**src/rtl/output_device_hub_if.sv**
```systemverilog
// Output-device write port plus console byte stream, bundled for the hub.
// Latency: none; this file only carries wires.
// Backpressure: console_ready from the sink stalls the console stream; the write port has none.
//
// Signals:
//   output_is_write / io_device_id / output_devices_value : writeback-stage write strobe, target id, data
//   console_data / console_valid / console_ready          : show-ahead console byte stream toward the display
interface output_device_hub_if;
    logic        output_is_write;
    logic [7:0]  io_device_id;
    logic [31:0] output_devices_value;
    logic [7:0]  console_data;
    logic        console_valid;
    logic        console_ready;

    // Writeback stage and display sink side.
    modport master (
        output output_is_write,
        output io_device_id,
        output output_devices_value,
        output console_ready,
        input  console_data,
        input  console_valid
    );

    // Hub side.
    modport slave (
        input  output_is_write,
        input  io_device_id,
        input  output_devices_value,
        input  console_ready,
        output console_data,
        output console_valid
    );
endinterface

```
**src/rtl/output_device_hub.sv**
```systemverilog
// Output-device hub: register writes to low ids, console writes queued in a show-ahead byte FIFO.
// Latency: 1 cycle from write strobe to dev_regs / console_valid / write_ack.
// Backpressure: console full raises io_stall; writes arriving then (or to unmapped ids) are dropped and counted.
//
// Ports:
//   clk, reset_n   : clock, asynchronous active-low reset
//   bus (slave)    : write port in, console byte stream out (valid/ready)
//   dev_regs       : flattened device registers, register k at [32k+31:32k]
//   io_stall       : console FIFO full
//   fifo_level     : console FIFO occupancy, 0..FIFO_DEPTH
//   write_ack      : one-cycle pulse after each accepted write
//   dropped_count  : saturating count of rejected writes
module output_device_hub #(
    parameter int         NUM_REGS   = 4,
    parameter logic [7:0] CONSOLE_ID = 8'h10,
    parameter int         FIFO_DEPTH = 4
) (
    input  logic                    clk,
    input  logic                    reset_n,
    output_device_hub_if.slave      bus,
    output logic [32*NUM_REGS-1:0]  dev_regs,
    output logic                    io_stall,
    output logic [4:0]              fifo_level,
    output logic                    write_ack,
    output logic [7:0]              dropped_count
);
    localparam int         PW          = $clog2(FIFO_DEPTH);
    localparam logic [7:0] NUM_REGS_ID = 8'(NUM_REGS);
    localparam logic [4:0] DEPTH_LVL   = 5'(FIFO_DEPTH);

    logic [NUM_REGS-1:0][31:0]  regs_q;
    logic [FIFO_DEPTH-1:0][7:0] mem_q;
    logic [PW-1:0]              wr_ptr_q, wr_ptr_d;
    logic [PW-1:0]              rd_ptr_q, rd_ptr_d;
    logic [4:0]                 level_q, level_d;
    logic [7:0]                 hold_q;
    logic [7:0]                 dropped_q, dropped_d;
    logic                       ack_q;

    logic full, empty, is_reg, is_con, push, pop, accept, drop;

    always_comb begin
        // Full/empty come from the occupancy count, so pointer aliasing never matters.
        full   = (level_q == DEPTH_LVL);
        empty  = (level_q == 5'd0);
        is_reg = bus.output_is_write && (bus.io_device_id < NUM_REGS_ID);
        is_con = bus.output_is_write && (bus.io_device_id == CONSOLE_ID);
        // Full is judged before any same-cycle pop: a push into a full FIFO is lost even if the head leaves.
        push   = is_con && !full;
        pop    = !empty && bus.console_ready;
        accept = is_reg || push;
        drop   = bus.output_is_write && !accept;

        level_d = level_q;
        if (push && !pop) begin
            level_d = level_q + 5'd1;
        end else if (pop && !push) begin
            level_d = level_q - 5'd1;
        end

        wr_ptr_d  = push ? wr_ptr_q + PW'(1) : wr_ptr_q;
        rd_ptr_d  = pop  ? rd_ptr_q + PW'(1) : rd_ptr_q;
        dropped_d = (drop && (dropped_q != 8'hFF)) ? dropped_q + 8'd1 : dropped_q;
    end

    always_ff @(posedge clk or negedge reset_n) begin
        if (!reset_n) begin
            regs_q    <= '0;
            mem_q     <= '0;
            wr_ptr_q  <= '0;
            rd_ptr_q  <= '0;
            level_q   <= '0;
            hold_q    <= '0;
            dropped_q <= '0;
            ack_q     <= 1'b0;
        end else begin
            for (int k = 0; k < NUM_REGS; k++) begin
                if (is_reg && (bus.io_device_id == 8'(k))) begin
                    regs_q[k] <= bus.output_devices_value;
                end
            end
            if (push) begin
                mem_q[wr_ptr_q] <= bus.output_devices_value[7:0];
            end
            // Remember the byte leaving the head so console_data holds it once the FIFO drains.
            if (pop) begin
                hold_q <= mem_q[rd_ptr_q];
            end
            wr_ptr_q  <= wr_ptr_d;
            rd_ptr_q  <= rd_ptr_d;
            level_q   <= level_d;
            dropped_q <= dropped_d;
            ack_q     <= accept;
        end
    end

    assign dev_regs          = regs_q;
    assign bus.console_valid = !empty;
    assign bus.console_data  = empty ? hold_q : mem_q[rd_ptr_q];
    assign io_stall          = full;
    assign fifo_level        = level_q;
    assign write_ack         = ack_q;
    assign dropped_count     = dropped_q;
endmodule

```
**src/flat_wrapper.sv**
```systemverilog
// flat-port wrapper written by rule: the top's interface ports become plain ports
module output_device_hub_flat 
#(
    parameter int         NUM_REGS   = 4,
    parameter logic [7:0] CONSOLE_ID = 8'h10,
    parameter int         FIFO_DEPTH = 4
)
  (clk, reset_n, dev_regs, io_stall, fifo_level, write_ack, dropped_count, bus_output_is_write, bus_io_device_id, bus_output_devices_value, bus_console_ready, bus_console_data, bus_console_valid);
  output_device_hub_if bus_i ();
  input  logic clk;
  input  logic reset_n;
  output logic [32*NUM_REGS-1:0] dev_regs;
  output logic io_stall;
  output logic [4:0] fifo_level;
  output logic write_ack;
  output logic [7:0] dropped_count;
  input wire logic [$bits(bus_i.output_is_write)-1:0] bus_output_is_write;
  input wire logic [$bits(bus_i.io_device_id)-1:0] bus_io_device_id;
  input wire logic [$bits(bus_i.output_devices_value)-1:0] bus_output_devices_value;
  input wire logic [$bits(bus_i.console_ready)-1:0] bus_console_ready;
  output wire logic [$bits(bus_i.console_data)-1:0] bus_console_data;
  output wire logic [$bits(bus_i.console_valid)-1:0] bus_console_valid;
  assign bus_i.output_is_write = bus_output_is_write;
  assign bus_i.io_device_id = bus_io_device_id;
  assign bus_i.output_devices_value = bus_output_devices_value;
  assign bus_i.console_ready = bus_console_ready;
  assign bus_console_data = bus_i.console_data;
  assign bus_console_valid = bus_i.console_valid;
  output_device_hub #(.NUM_REGS(NUM_REGS), .CONSOLE_ID(CONSOLE_ID), .FIFO_DEPTH(FIFO_DEPTH)) u_core (.clk(clk), .reset_n(reset_n), .bus(bus_i), .dev_regs(dev_regs), .io_stall(io_stall), .fifo_level(fifo_level), .write_ack(write_ack), .dropped_count(dropped_count));
endmodule
```
**config.mk**
```make
export PLATFORM = ihp-sg13g2
export DESIGN_NAME = output_device_hub_flat
export DESIGN_NICKNAME = d
export VERILOG_FILES = /design/src/rtl/output_device_hub_if.sv /design/src/rtl/output_device_hub.sv /design/src/flat_wrapper.sv
export SDC_FILE = /design/constraint.sdc
export NUM_CORES = 1
export LEC_CHECK = 0
export BUFFER_PORTS_ARGS = -buffer_cell sg13g2_buf_4
export CORE_MARGIN = 35
export CORE_UTILIZATION = 40
export CTS_CLUSTER_DIAMETER = 80
export CTS_CLUSTER_SIZE = 4
export DETAILED_ROUTE_END_ITERATION = 8
export PLACE_DENSITY_LB_ADDON = 0.05
export SYNTH_ARGS = -nofsm -noshare
export SYNTH_HDL_FRONTEND = slang
export SYNTH_SLANG_ARGS = --single-unit
```
**constraint.sdc**
```tcl
create_clock -name clk -period 1.45 [get_ports clk]
set_input_delay 0.0725 -clock clk [delete_from_list [all_inputs] [get_ports clk]]
set_output_delay 0.0725 -clock clk [all_outputs]
set_load 0.01 [all_outputs]
```
==> impl_results.md, run 1 <==
- CP arrival: roughly 1.3 ns
- Final #Nets: between 800 and 900
- Worst vdd ir: 12.2 mV
- Vias: between 5000 and 6000
- Final Wtd Congestion: slightly below 0.6
- Design area: approximately 19000 um^2
- Std-Cell Rows: 49
- Slowest CP cell: or4_1
- Failing checks: max-fanout violations
- Period utilization: between 90% and 100%
- Leakage power total: 1150 nW
- Largest net degree at the start of global routing: 17
- Slew Viols, Final: 0
- CTS clk-pin slew, worst paths: 0.03 ns
- CP max FO: 8
- Yosys top cell area share: a little under two thirds
- DRT Wirelength: ~34 mm
- Run status: finished with violations
- Clk buf depth: 3
- Grt ovf: 0
- Synth Net Count: 565
- Number of global-route vias before repair: between 6000 and 7000
- I/O pin count: 196
- Wl on Metal2: 17.4 mm
- Cell Chain, Critical Path: or4_1, nor2_2, buf_8, mux2_1, buf_4
- All-Layer GR Usage: 6.69%
- Min-Delay Path Class: in -> reg
- # DRC: 0
- Max Cap Viol: 0
- Finished Layout Cells: 836
- Crit path kind: reg -> out
- WL/cell: 40.6 um
- Synth top cells by count: 186 x dfrbpq_1, 177 x mux2_1, 18 x buf_1, 14 x o21ai_1, 12 x buf_4
- First-pass GRT wire length: around 49 mm
- Synth area leaders: dfrbpq_1 64%, mux2_1 22%, mux4_1 2.1%
- Total chip power: 14.2 mW
- Mapped Area: between 10000 and 15000 um^2
- DIE HEIGHT: approximately 260 um
- Worst endpoint required time: roughly 1.4 ns
- Distinct cells, synth: 33
- Worst Path Buf+Inv: 2
- # Taps: 0
- Via/cell ratio: roughly 6.1
- Register area share after synthesis: a little under two thirds
- Die width: ~260 um
- RSZ-0062 raised after global routing: yes
- F_max: between 0.7 and 0.8 GHz
- Core Area: between 30000 and 40000 um^2
- Violation count after the first detailed-routing iteration: 192
- H-Tree Depth: 5
- Fin. Hold Viols: 0
- Post-DRT Antenna Nets: 0
- N_diodes: 0
- Final setup violation count: 0
- Metal3 WL post-DR: approximately 16 mm
- Worst Setup End Kind: output port
- Worst Skew: ~0.0044 ns
- Fin crit period: around 1.4 ns
- Slew headroom: between 80% and 90%
- Yosys top cell by area: dfrbpq_1
- Die ar.: between 60000 and 70000 um^2
- Metal4 Routed Length: 75 um
- Top_reg_cell synth: dfrbpq_1
- Placed insts: between 700 and 800
- Avg Inst Size Synth: approximately 27 um^2
- Initial Util: 41.0%
- Worst-Skew Late Latency: ~0.37 ns
- Synth warnings: 1
- P per Cell Area: 734 nW/um^2
- Area grow syn2layout: 35.6%
- CTS tree: done
- Hpwl dp: roughly 26 mm
- Max-fanout violation count: 1
- CP delay by family, top: simple AND/OR/NAND/NOR gates
- Share of layout cells above drive strength 1: between 30 and 40%
- Top-count cell post-synth: dfrbpq_1
- Placed cell areas: 17200 um^2
- Cells after Synth: about 520
- Seq cells post-synth: about 190
- Hold Worst Slack: between 0.08 and 0.09 ns
- Number of buffers created by CTS: approximately 50
- Critical path's largest stage delay: roughly 0.23 ns
- PortBufs: 195
- Clock Sinks: roughly 190
- Startpoint Class: flop
- Initial antenna violation count: 0
- Root buffer cell: buf_8
- Worst-margin pin slew: approximately 0.28 ns
- 1st-pass router iterations: 4
-- state kept, by name, summed over array words and instances (netlist names) --
signal and cells:
u_core.dropped_count 8, u_core.write_ack 1, u_core.dev_regs 128, u_core.hold_q 8
u_core.fifo_level 5, u_core.wr_ptr_q 2, u_core.mem_q 32, u_core.rd_ptr_q 2
-- final timing paths --
| check | from | endpoint | slack (ns) | depth (start not counted) |
|---|---|---|---|---|
| worst max-delay path | u_core.fifo_level[1] | bus_console_data[3] | 0.09 | 5 |
| worst min-delay path | bus_io_device_id[0] | u_core.dev_regs[90] | 0.08 | 4 |
| worst max register to register | u_core.fifo_level[0] | u_core.mem_q[23] | 0.19 | 5 |
| worst min register to register | u_core.rd_ptr_q[1] | u_core.rd_ptr_q[1] | 0.28 | 1 |
| max in group asynchronous | reset_n | u_core.dev_regs[70] | 0.97 | 4 |
| min in group asynchronous | reset_n | u_core.fifo_level[1] | 0.10 | 2 |
-- worst reg2reg max path, stage delays in order (launching register included) --
cell and delay [ns]:
dfrbpq_2 0.21, nor4_1 0.24, nand2_2 0.19, nand4_1 0.10
buf_2 0.19, mux2_1 0.20
-- cells by family (layout without fill, tap and decap cells) --
| logic type | after synthesis | after routing | synth area share [%] |
|---|---|---|---|
| mux | 187 | 187 | 24.8 |
| flops | 186 | 186 | 63.7 |
| simple gates | 58 | 58 | 4.54 |
| buf+inv | 55 | 370 | 4.25 |
| compound gates | 25 | 25 | 1.69 |
| xor+xnor | 10 | 10 | 1.01 |
-- timing repair --
action / CTS / global route
setup buffers: 0 / 3
gates resized for setup: 5 / 4
endpoints found under the hold margin: 165 / 0
hold buffers: 35 / 0
gates cloned: 0 / 0
pin swaps: 0 / 2
setup endpoints to repair: 7 / 7
-- power by group --
group | internal, mW | total, mW | switching, mW
Clock | 3.28 | 4.88 | 1.59
Sequential | 7.43 | 7.65 | 0.220
Combinational | 1.05 | 1.71 | 0.660
-- metrics by stage --
step                setup TNS [ns]  utilization (%)  worst slack [ns]
floorplan                        0                -             0.352
global placement                 0             49.3             0.102
detailed placement               0             49.3            0.0965
CTS                              0             55.4           0.00942
global route              -0.00117             55.5          -0.00117
finish                           0             55.5            0.0909
-- routing by layer --
metal	vias to the layer above	GRT usage, %	share of wire [%]
Metal5	-	0	0
Metal4	0	0	0.22
Metal3	26	11.7	49
Metal2	2415	15.4	51
Metal1	2651	-	-
-- cell type report --
type | count | area (um^2)
Fill cell | 1740 | 15500
Clock inverter | 6 | 32.7
Clock buffer | 49 | 1500
Timing Repair Buffer | 304 | 4100
Inverter | 11 | 59.9
Sequential cell | 186 | 9120
Multi-Input combinational cell | 280 | 4600
-- cells in the final DEF, fill, tap and decap left out, drive strengths merged, types with 2 or more instances in the layout --
cell type / netlist / final
or4: 4 / 4
xnor2: 10 / 10
nor2: 5 / 5
nand2b: 2 / 2
mux2: 179 / 179
and4: 4 / 4
and2: 2 / 2
nand4: 8 / 8
nor2b: 4 / 4
a221oi: 2 / 2
dlygate4sd3: 0 / 35
nand3: 4 / 4
and3: 5 / 5
buf: 44 / 318
nand2: 7 / 7
nor3: 4 / 4
dfrbpq: 186 / 186
mux4: 8 / 8
o21ai: 14 / 14
inv: 11 / 17
nor4: 6 / 6
a21oi: 8 / 8
(Power assumes the default switching activity.)
==> inputs of run 2 (changes only) <==
--- a/config.mk
+++ b/config.mk
@@ -7,7 +7,7 @@
 export LEC_CHECK = 0
 export BUFFER_PORTS_ARGS = -buffer_cell sg13g2_buf_4
 export CORE_MARGIN = 35
-export CORE_UTILIZATION = 40
+export CORE_UTILIZATION = 45
 export CTS_CLUSTER_DIAMETER = 80
 export CTS_CLUSTER_SIZE = 4
 export DETAILED_ROUTE_END_ITERATION = 8
==> run 2 against run 1 <==
The flow still finishes with violations (max-fanout violations). Fmax up 0.43%. Utilization rose by 7.2 points. Global-route usage grew 0.32 points. Via count rose by 1.1%. Wire length fell by 2.9%. Non-clock buffer count rose by 7. Combinational power hardly changed. Largest cell class unchanged. Largest power group unchanged. Highest routed layer is now Metal5.
==> impl_results.md, run 2 (synthesis gave the netlist of run 1 again) <==
- Max Cap Viol: 0
- Max-fanout violation count: 1
- Crit path kind: reg -> out
- Min-Delay Path Class: in -> async
- # DRC: 0
- Worst Skew: approximately 0.0047 ns
- Via/cell ratio: 6.11
- Fin crit period: roughly 1.4 ns
- Slew headroom: 88.7%
- Worst vdd ir: 11.1 mV
- All-Layer GR Usage: between 7 and 8%
- Share of layout cells above drive strength 1: 33.5%
- Die ar.: ~62000 um^2
- Std-Cell Rows: 46
- Initial antenna violation count: 0
- Commonest non-fill, non-tap cell in the layout: buf_4
- Combinational Power Share: 11.9%
- Grt ovf: 0
- RSZ-0062 raised after global routing: no
- Area grow syn2layout: 35.8%
- Multi-input logic area: roughly 4600 um^2
- Sw power: about 2.5 mW
- Slowest CP cell: dfrbpq_1
- Die width: between 200 and 250 um
- Period utilization: 93.3%
- Finished Layout Cells: about 840
- Initial Util: between 40% and 50%
- Violation count after the first detailed-routing iteration: approximately 230
- Cell Chain, Critical Path: or4_1, nor2_2, buf_8, mux2_1, buf_4
- N_diodes: 0
- First-pass GRT wire length: 47.8 mm
- Worst-Skew Late Latency: approximately 0.37 ns
- Hpwl dp: 26.1 mm
- Number of buffers created by CTS: 49
- Clk buf depth: 3
- Root buffer cell: buf_8
- Power share of the sequential group: between 50% and 60%
- DIE HEIGHT: 248 um
- H-Tree Depth: 5
- Worst endpoint required time: around 1.4 ns
- Switching share of total power: 17.5%
- Worst Setup End Kind: output port
- Commonest cells after routing, fill and taps aside: 200 x buf_4, 182 x dfrbpq_1, 177 x mux2_1
- Worst-margin pin slew: roughly 0.28 ns
- Failing checks: max-fanout violations
- Core Area: 31000 um^2
- Post-DRT Antenna Nets: 0
- F_max: approximately 0.74 GHz
- Leakage power total: around 910 nW
- Largest net degree at the start of global routing: 17
- CTS tree: done
- Fin. Hold Viols: 0
- Number of flip-flops in the largest register: 128
- CP max FO: 8
- Final Wtd Congestion: about 0.56
- Fill cell count: ~1400
- Final setup violation count: 0
- 1st-pass router iterations: 4
- Vias: between 5000 and 6000
- Number of global-route vias before repair: 5838
- Clock share of power: between 30% and 40%
- Run status: finished with violations
- Hold Worst Slack: ~0.018 ns
- Internal Power: 11.8 mW
- CP arrival: around 1.3 ns
- Startpoint Class: flop
- CTS clk-pin slew, worst paths: around 0.03 ns
- Placed insts: about 750
- # Taps: 0
- I/O pin count: approximately 200
- Setup TNS: 0 ns
- Critical path's largest stage delay: about 0.22 ns
- DRT Wirelength: roughly 33 mm
- Seq. cell area: 9120 um^2
- P per Cell Area: 734 nW/um^2
- PortBufs: around 200
- Clock Sinks: 186
- WL/cell: 39.0 um
- Final #Nets: approximately 880
- Slew Viols, Final: 0
-- run 2: changes by cell type in the layout (fill, tap and decap cells not counted) --
cell	delta
dfrbpq_2	+1
buf_4	+1
buf_1	+9
buf_2	-1
dfrbpq_1	-1
buf_8	-2
-- run 2: what timing repair did --
| item | 4_1_cts | 5_1_grt |
|---|---|---|
| hold endpoints to repair | 166 | 0 |
| hold buffers | 35 | 0 |
| resized for setup | 5 | 2 |
| pin swaps | 0 | 2 |
| setup buffers | 0 | 7 |
| setup endpoints to repair | 7 | 7 |
-- run 2: layer usage --
metal	part of all wire (%)	GRT usage (%)	wire length, um	up-vias
Metal5	0.052	0	17	-
Metal4	0.69	0	228	6
Metal3	45	11.6	14900	39
Metal2	54	17.0	17700	2428
Metal1	-	-	-	2674
-- run 2: cell type report --
| type | instances | area share, % |
|---|---|---|
| multi-input combinational | 280 | 23.7 |
| timing repair buffer | 311 | 21.2 |
| inverter | 11 | 0.308 |
| sequential | 186 | 46.9 |
| clock inverter | 6 | 0.168 |
| clock buffer | 49 | 7.74 |
-- run 2: metrics by stage --
step                utilization [%]  setup slack, ns  cell area [um^2]  power, mW
global route                   62.8         0.000924             19400       14.7
detailed placement             55.7           0.0829             17200       9.31
global placement               55.7            0.138             17200       9.28
floorplan                         -            0.352             14300       8.53
finish                         62.8           0.0967             19400       14.3
CTS                            62.6           0.0283             19400       14.3
-- run 2: worst paths after layout --
check / slack, ns / depth (start not counted) / startpoint / endpoint
max: 0.1 / 5 / u_core.fifo_level[3] / bus_console_data[6]
max in group asynchronous: 0.96 / 3 / reset_n / u_core.mem_q[25]
max reg2reg: 0.18 / 5 / u_core.fifo_level[3] / u_core.hold_q[6]
min reg2reg: 0.31 / 1 / u_core.wr_ptr_q[1] / u_core.wr_ptr_q[1]
min: 0.02 / 2 / reset_n / u_core.dev_regs[73]
min in group clk: 0.07 / 4 / bus_io_device_id[5] / u_core.fifo_level[2]
-- run 2: worst max-delay path: cells and delay by family (launching register included) --
kind / cells / cell delay (ns)
AND/OR/NAND/NOR: 2 / 0.32
multiplexers: 1 / 0.16
buffers and inverters: 2 / 0.19
flip-flops: 1 / 0.22
-- run 2: power groups by stage --
stage / registers (mW) / logic (mW) / clock network [mW]
after global routing: 7.71 / 1.83 / 5.14
after detailed placement: 7.73 / 1.58 / 0
after floorplan: 7.67 / 0.857 / 0
after global placement: 7.72 / 1.56 / 0
final: 7.68 / 1.70 / 4.88
after CTS: 7.68 / 1.68 / 4.92
==> inputs of run 3 (changes only) <==
--- a/config.mk
+++ b/config.mk
@@ -7,11 +7,12 @@
 export LEC_CHECK = 0
 export BUFFER_PORTS_ARGS = -buffer_cell sg13g2_buf_4
 export CORE_MARGIN = 35
-export CORE_UTILIZATION = 45
+export CORE_UTILIZATION = 54
 export CTS_CLUSTER_DIAMETER = 80
 export CTS_CLUSTER_SIZE = 4
 export DETAILED_ROUTE_END_ITERATION = 8
 export PLACE_DENSITY_LB_ADDON = 0.05
+export SLEW_MARGIN = 10
 export SYNTH_ARGS = -nofsm -noshare
 export SYNTH_HDL_FRONTEND = slang
 export SYNTH_SLANG_ARGS = --single-unit
==> run 3 against run 2 <==
The flow still finishes with violations (max-fanout violations). Setup slack worse by 0.041 ns. Sequential power hardly changed. Combinational power increased by 2%. Clock skew barely moved.
==> impl_results.md, run 3 (synthesis gave the netlist of run 1 again) <==
- Run status: finished with violations
- Failing checks: max-fanout violations
- Leakage power total: roughly 610 nW
- Reg2reg end: u_core.rd_ptr_q[1]
- WL/cell: 38.9 um
- Hpwl dp: between 20 and 30 mm
- Number of buffers created by CTS: between 40 and 50
- Slew Viols, Final: 0
- FF-to-FF Start: u_core.fifo_level[1]
- # DRC: 0
- Slew headroom: 90.3%
- Number of flip-flops in the largest register: approximately 130
- Crit path kind: reg -> reg
- Max-fanout violation count: 1
- Metal3 WL post-DR: approximately 15 mm
- Largest net degree at the start of global routing: 17
- CTS tree: done
- Die width: between 200 and 250 um
- Commonest cells after routing, fill and taps aside: 198 x buf_4, 184 x dfrbpq_1, 177 x mux2_1
- Initial Util: around 55%
- Final #Nets: 878
- Final setup violation count: 0
- Die ar.: 54200 um^2
- Startpoint Class: flop
- Via/cell ratio: 6.21
- Fill cell count: around 920
- Std-Cell Rows: 42
- Clock Sinks: around 190
- Wl on Metal2: about 18 mm
- Grt ovf: 0
- Final Wtd Congestion: between 0.5 and 0.6
- Commonest non-fill, non-tap cell in the layout: buf_4
- Post-DRT Antenna Nets: 0
- Hold Worst Slack: between 0.02 and 0.025 ns
- # Taps: 0
- Total chip power: about 14 mW
- Worst vdd ir: around 9.6 mV
- H-Tree Depth: 5
- CP max FO: 7
- Min-Delay Path Class: in -> async
- R2R Setup Slk: ~0.056 ns
- Fin. Hold Viols: 0
- 1st-pass router iterations: 4
- DRT Wirelength: 32.6 mm
- Worst Skew: 0.00515 ns
- N_diodes: 0
- Share of layout cells above drive strength 1: about a third
- All-Layer GR Usage: under 10%
- Area grow syn2layout: 35.5%
- Clk buf depth: 3
- Worst Setup End Kind: flop
- Core Area: 25800 um^2
- DIE HEIGHT: around 230 um
- Initial antenna violation count: 0
- Period utilization: between 90% and 100%
- First-pass GRT wire length: roughly 47 mm
- Worst-Skew Late Latency: around 0.37 ns
- Max Cap Viol: 0
- Metal4 Routed Length: between 400 and 500 um
- I/O pin count: ~200
- Worst-margin pin slew: 0.242 ns
- Number of global-route vias before repair: roughly 5800
- CTS clk-pin slew, worst paths: ~0.03 ns
- F_max: 0.717 GHz
- R2r worst-path depth: 11
- Vias: between 5000 and 6000
- P per Cell Area: between 700 and 800 nW/um^2
- Fin crit period: roughly 1.4 ns
- Worst endpoint required time: approximately 1.7 ns
- RSZ-0062 raised after global routing: yes
- Violation count after the first detailed-routing iteration: 310
- PortBufs: about 200
- CP arrival: roughly 1.6 ns
- Root buffer cell: buf_8
[run 3: routing by layer]
layer	up-vias	share of wire [%]	track usage (%)
Metal5	-	0.021	0
Metal3	95	45	12.6
Metal1	2646	-	-
Metal2	2463	54	19.4
Metal4	2	1.5	0
[run 3: timing repair]
action / CTS / global route
endpoints found under the setup margin: 8 / 8
setup buffers: 0 / 8
endpoints found under the hold margin: 167 / 0
pin swaps: 0 / 2
resized for setup: 4 / 4
hold buffers: 34 / 0
[run 3: cell type report]
class | count | area, um^2 | area share, %
sequential | 186 | 9120 | 47.0
multi-input combinational | 280 | 4600 | 23.7
timing repair buffer | 306 | 4080 | 21.1
clock buffer | 49 | 1500 | 7.76
inverter | 11 | 59.9 | 0.309
clock inverter | 6 | 32.7 | 0.168
[run 3: worst max path at each step]
stage / slack [ns] / from / to
4_1_cts: 0.01 / u_core.fifo_level[0] / bus_console_data[3]
5_1_grt: -0.02 / u_core.fifo_level[1] / u_core.rd_ptr_q[1]
2_1_floorplan: 0.35 / u_core.fifo_level[4] / u_core.dropped_count[6]
3_5_place_dp: 0.05 / bus_io_device_id[7] / u_core.fifo_level[4]
6_report: 0.06 / u_core.fifo_level[1] / u_core.rd_ptr_q[1]
3_3_place_gp: 0.13 / bus_io_device_id[7] / u_core.fifo_level[4]
[run 3: power breakdown]
| group | internal, mW | switching, mW |
|---|---|---|
| Combinational | 1.07 | 0.672 |
| Clock | 3.28 | 1.56 |
| Sequential | 7.43 | 0.234 |
[run 3: through the flow]
step	setup TNS [ns]	cells	area [um^2]	setup WS [ns]	utilization, %
after global placement	0	741	17200	0.131	66.6
final	0	838	19400	0.0559	75.1
after global routing	-0.0602	838	19400	-0.0203	75.1
after detailed placement	0	741	17200	0.0473	66.6
after CTS	0	830	19300	0.0147	74.8
after floorplan	0	521	14300	0.352	-
[run 3: worst max-delay path, stage by stage, from the launching register on]
cell      delay [ns]
dfrbpq_2        0.21
or4_1           0.24
nor2_2          0.12
buf_1           0.10
buf_1           0.07
buf_1           0.07
buf_1           0.08
buf_1           0.08
buf_1           0.07
buf_1           0.07
nand3b_1        0.08
xnor2_1         0.09
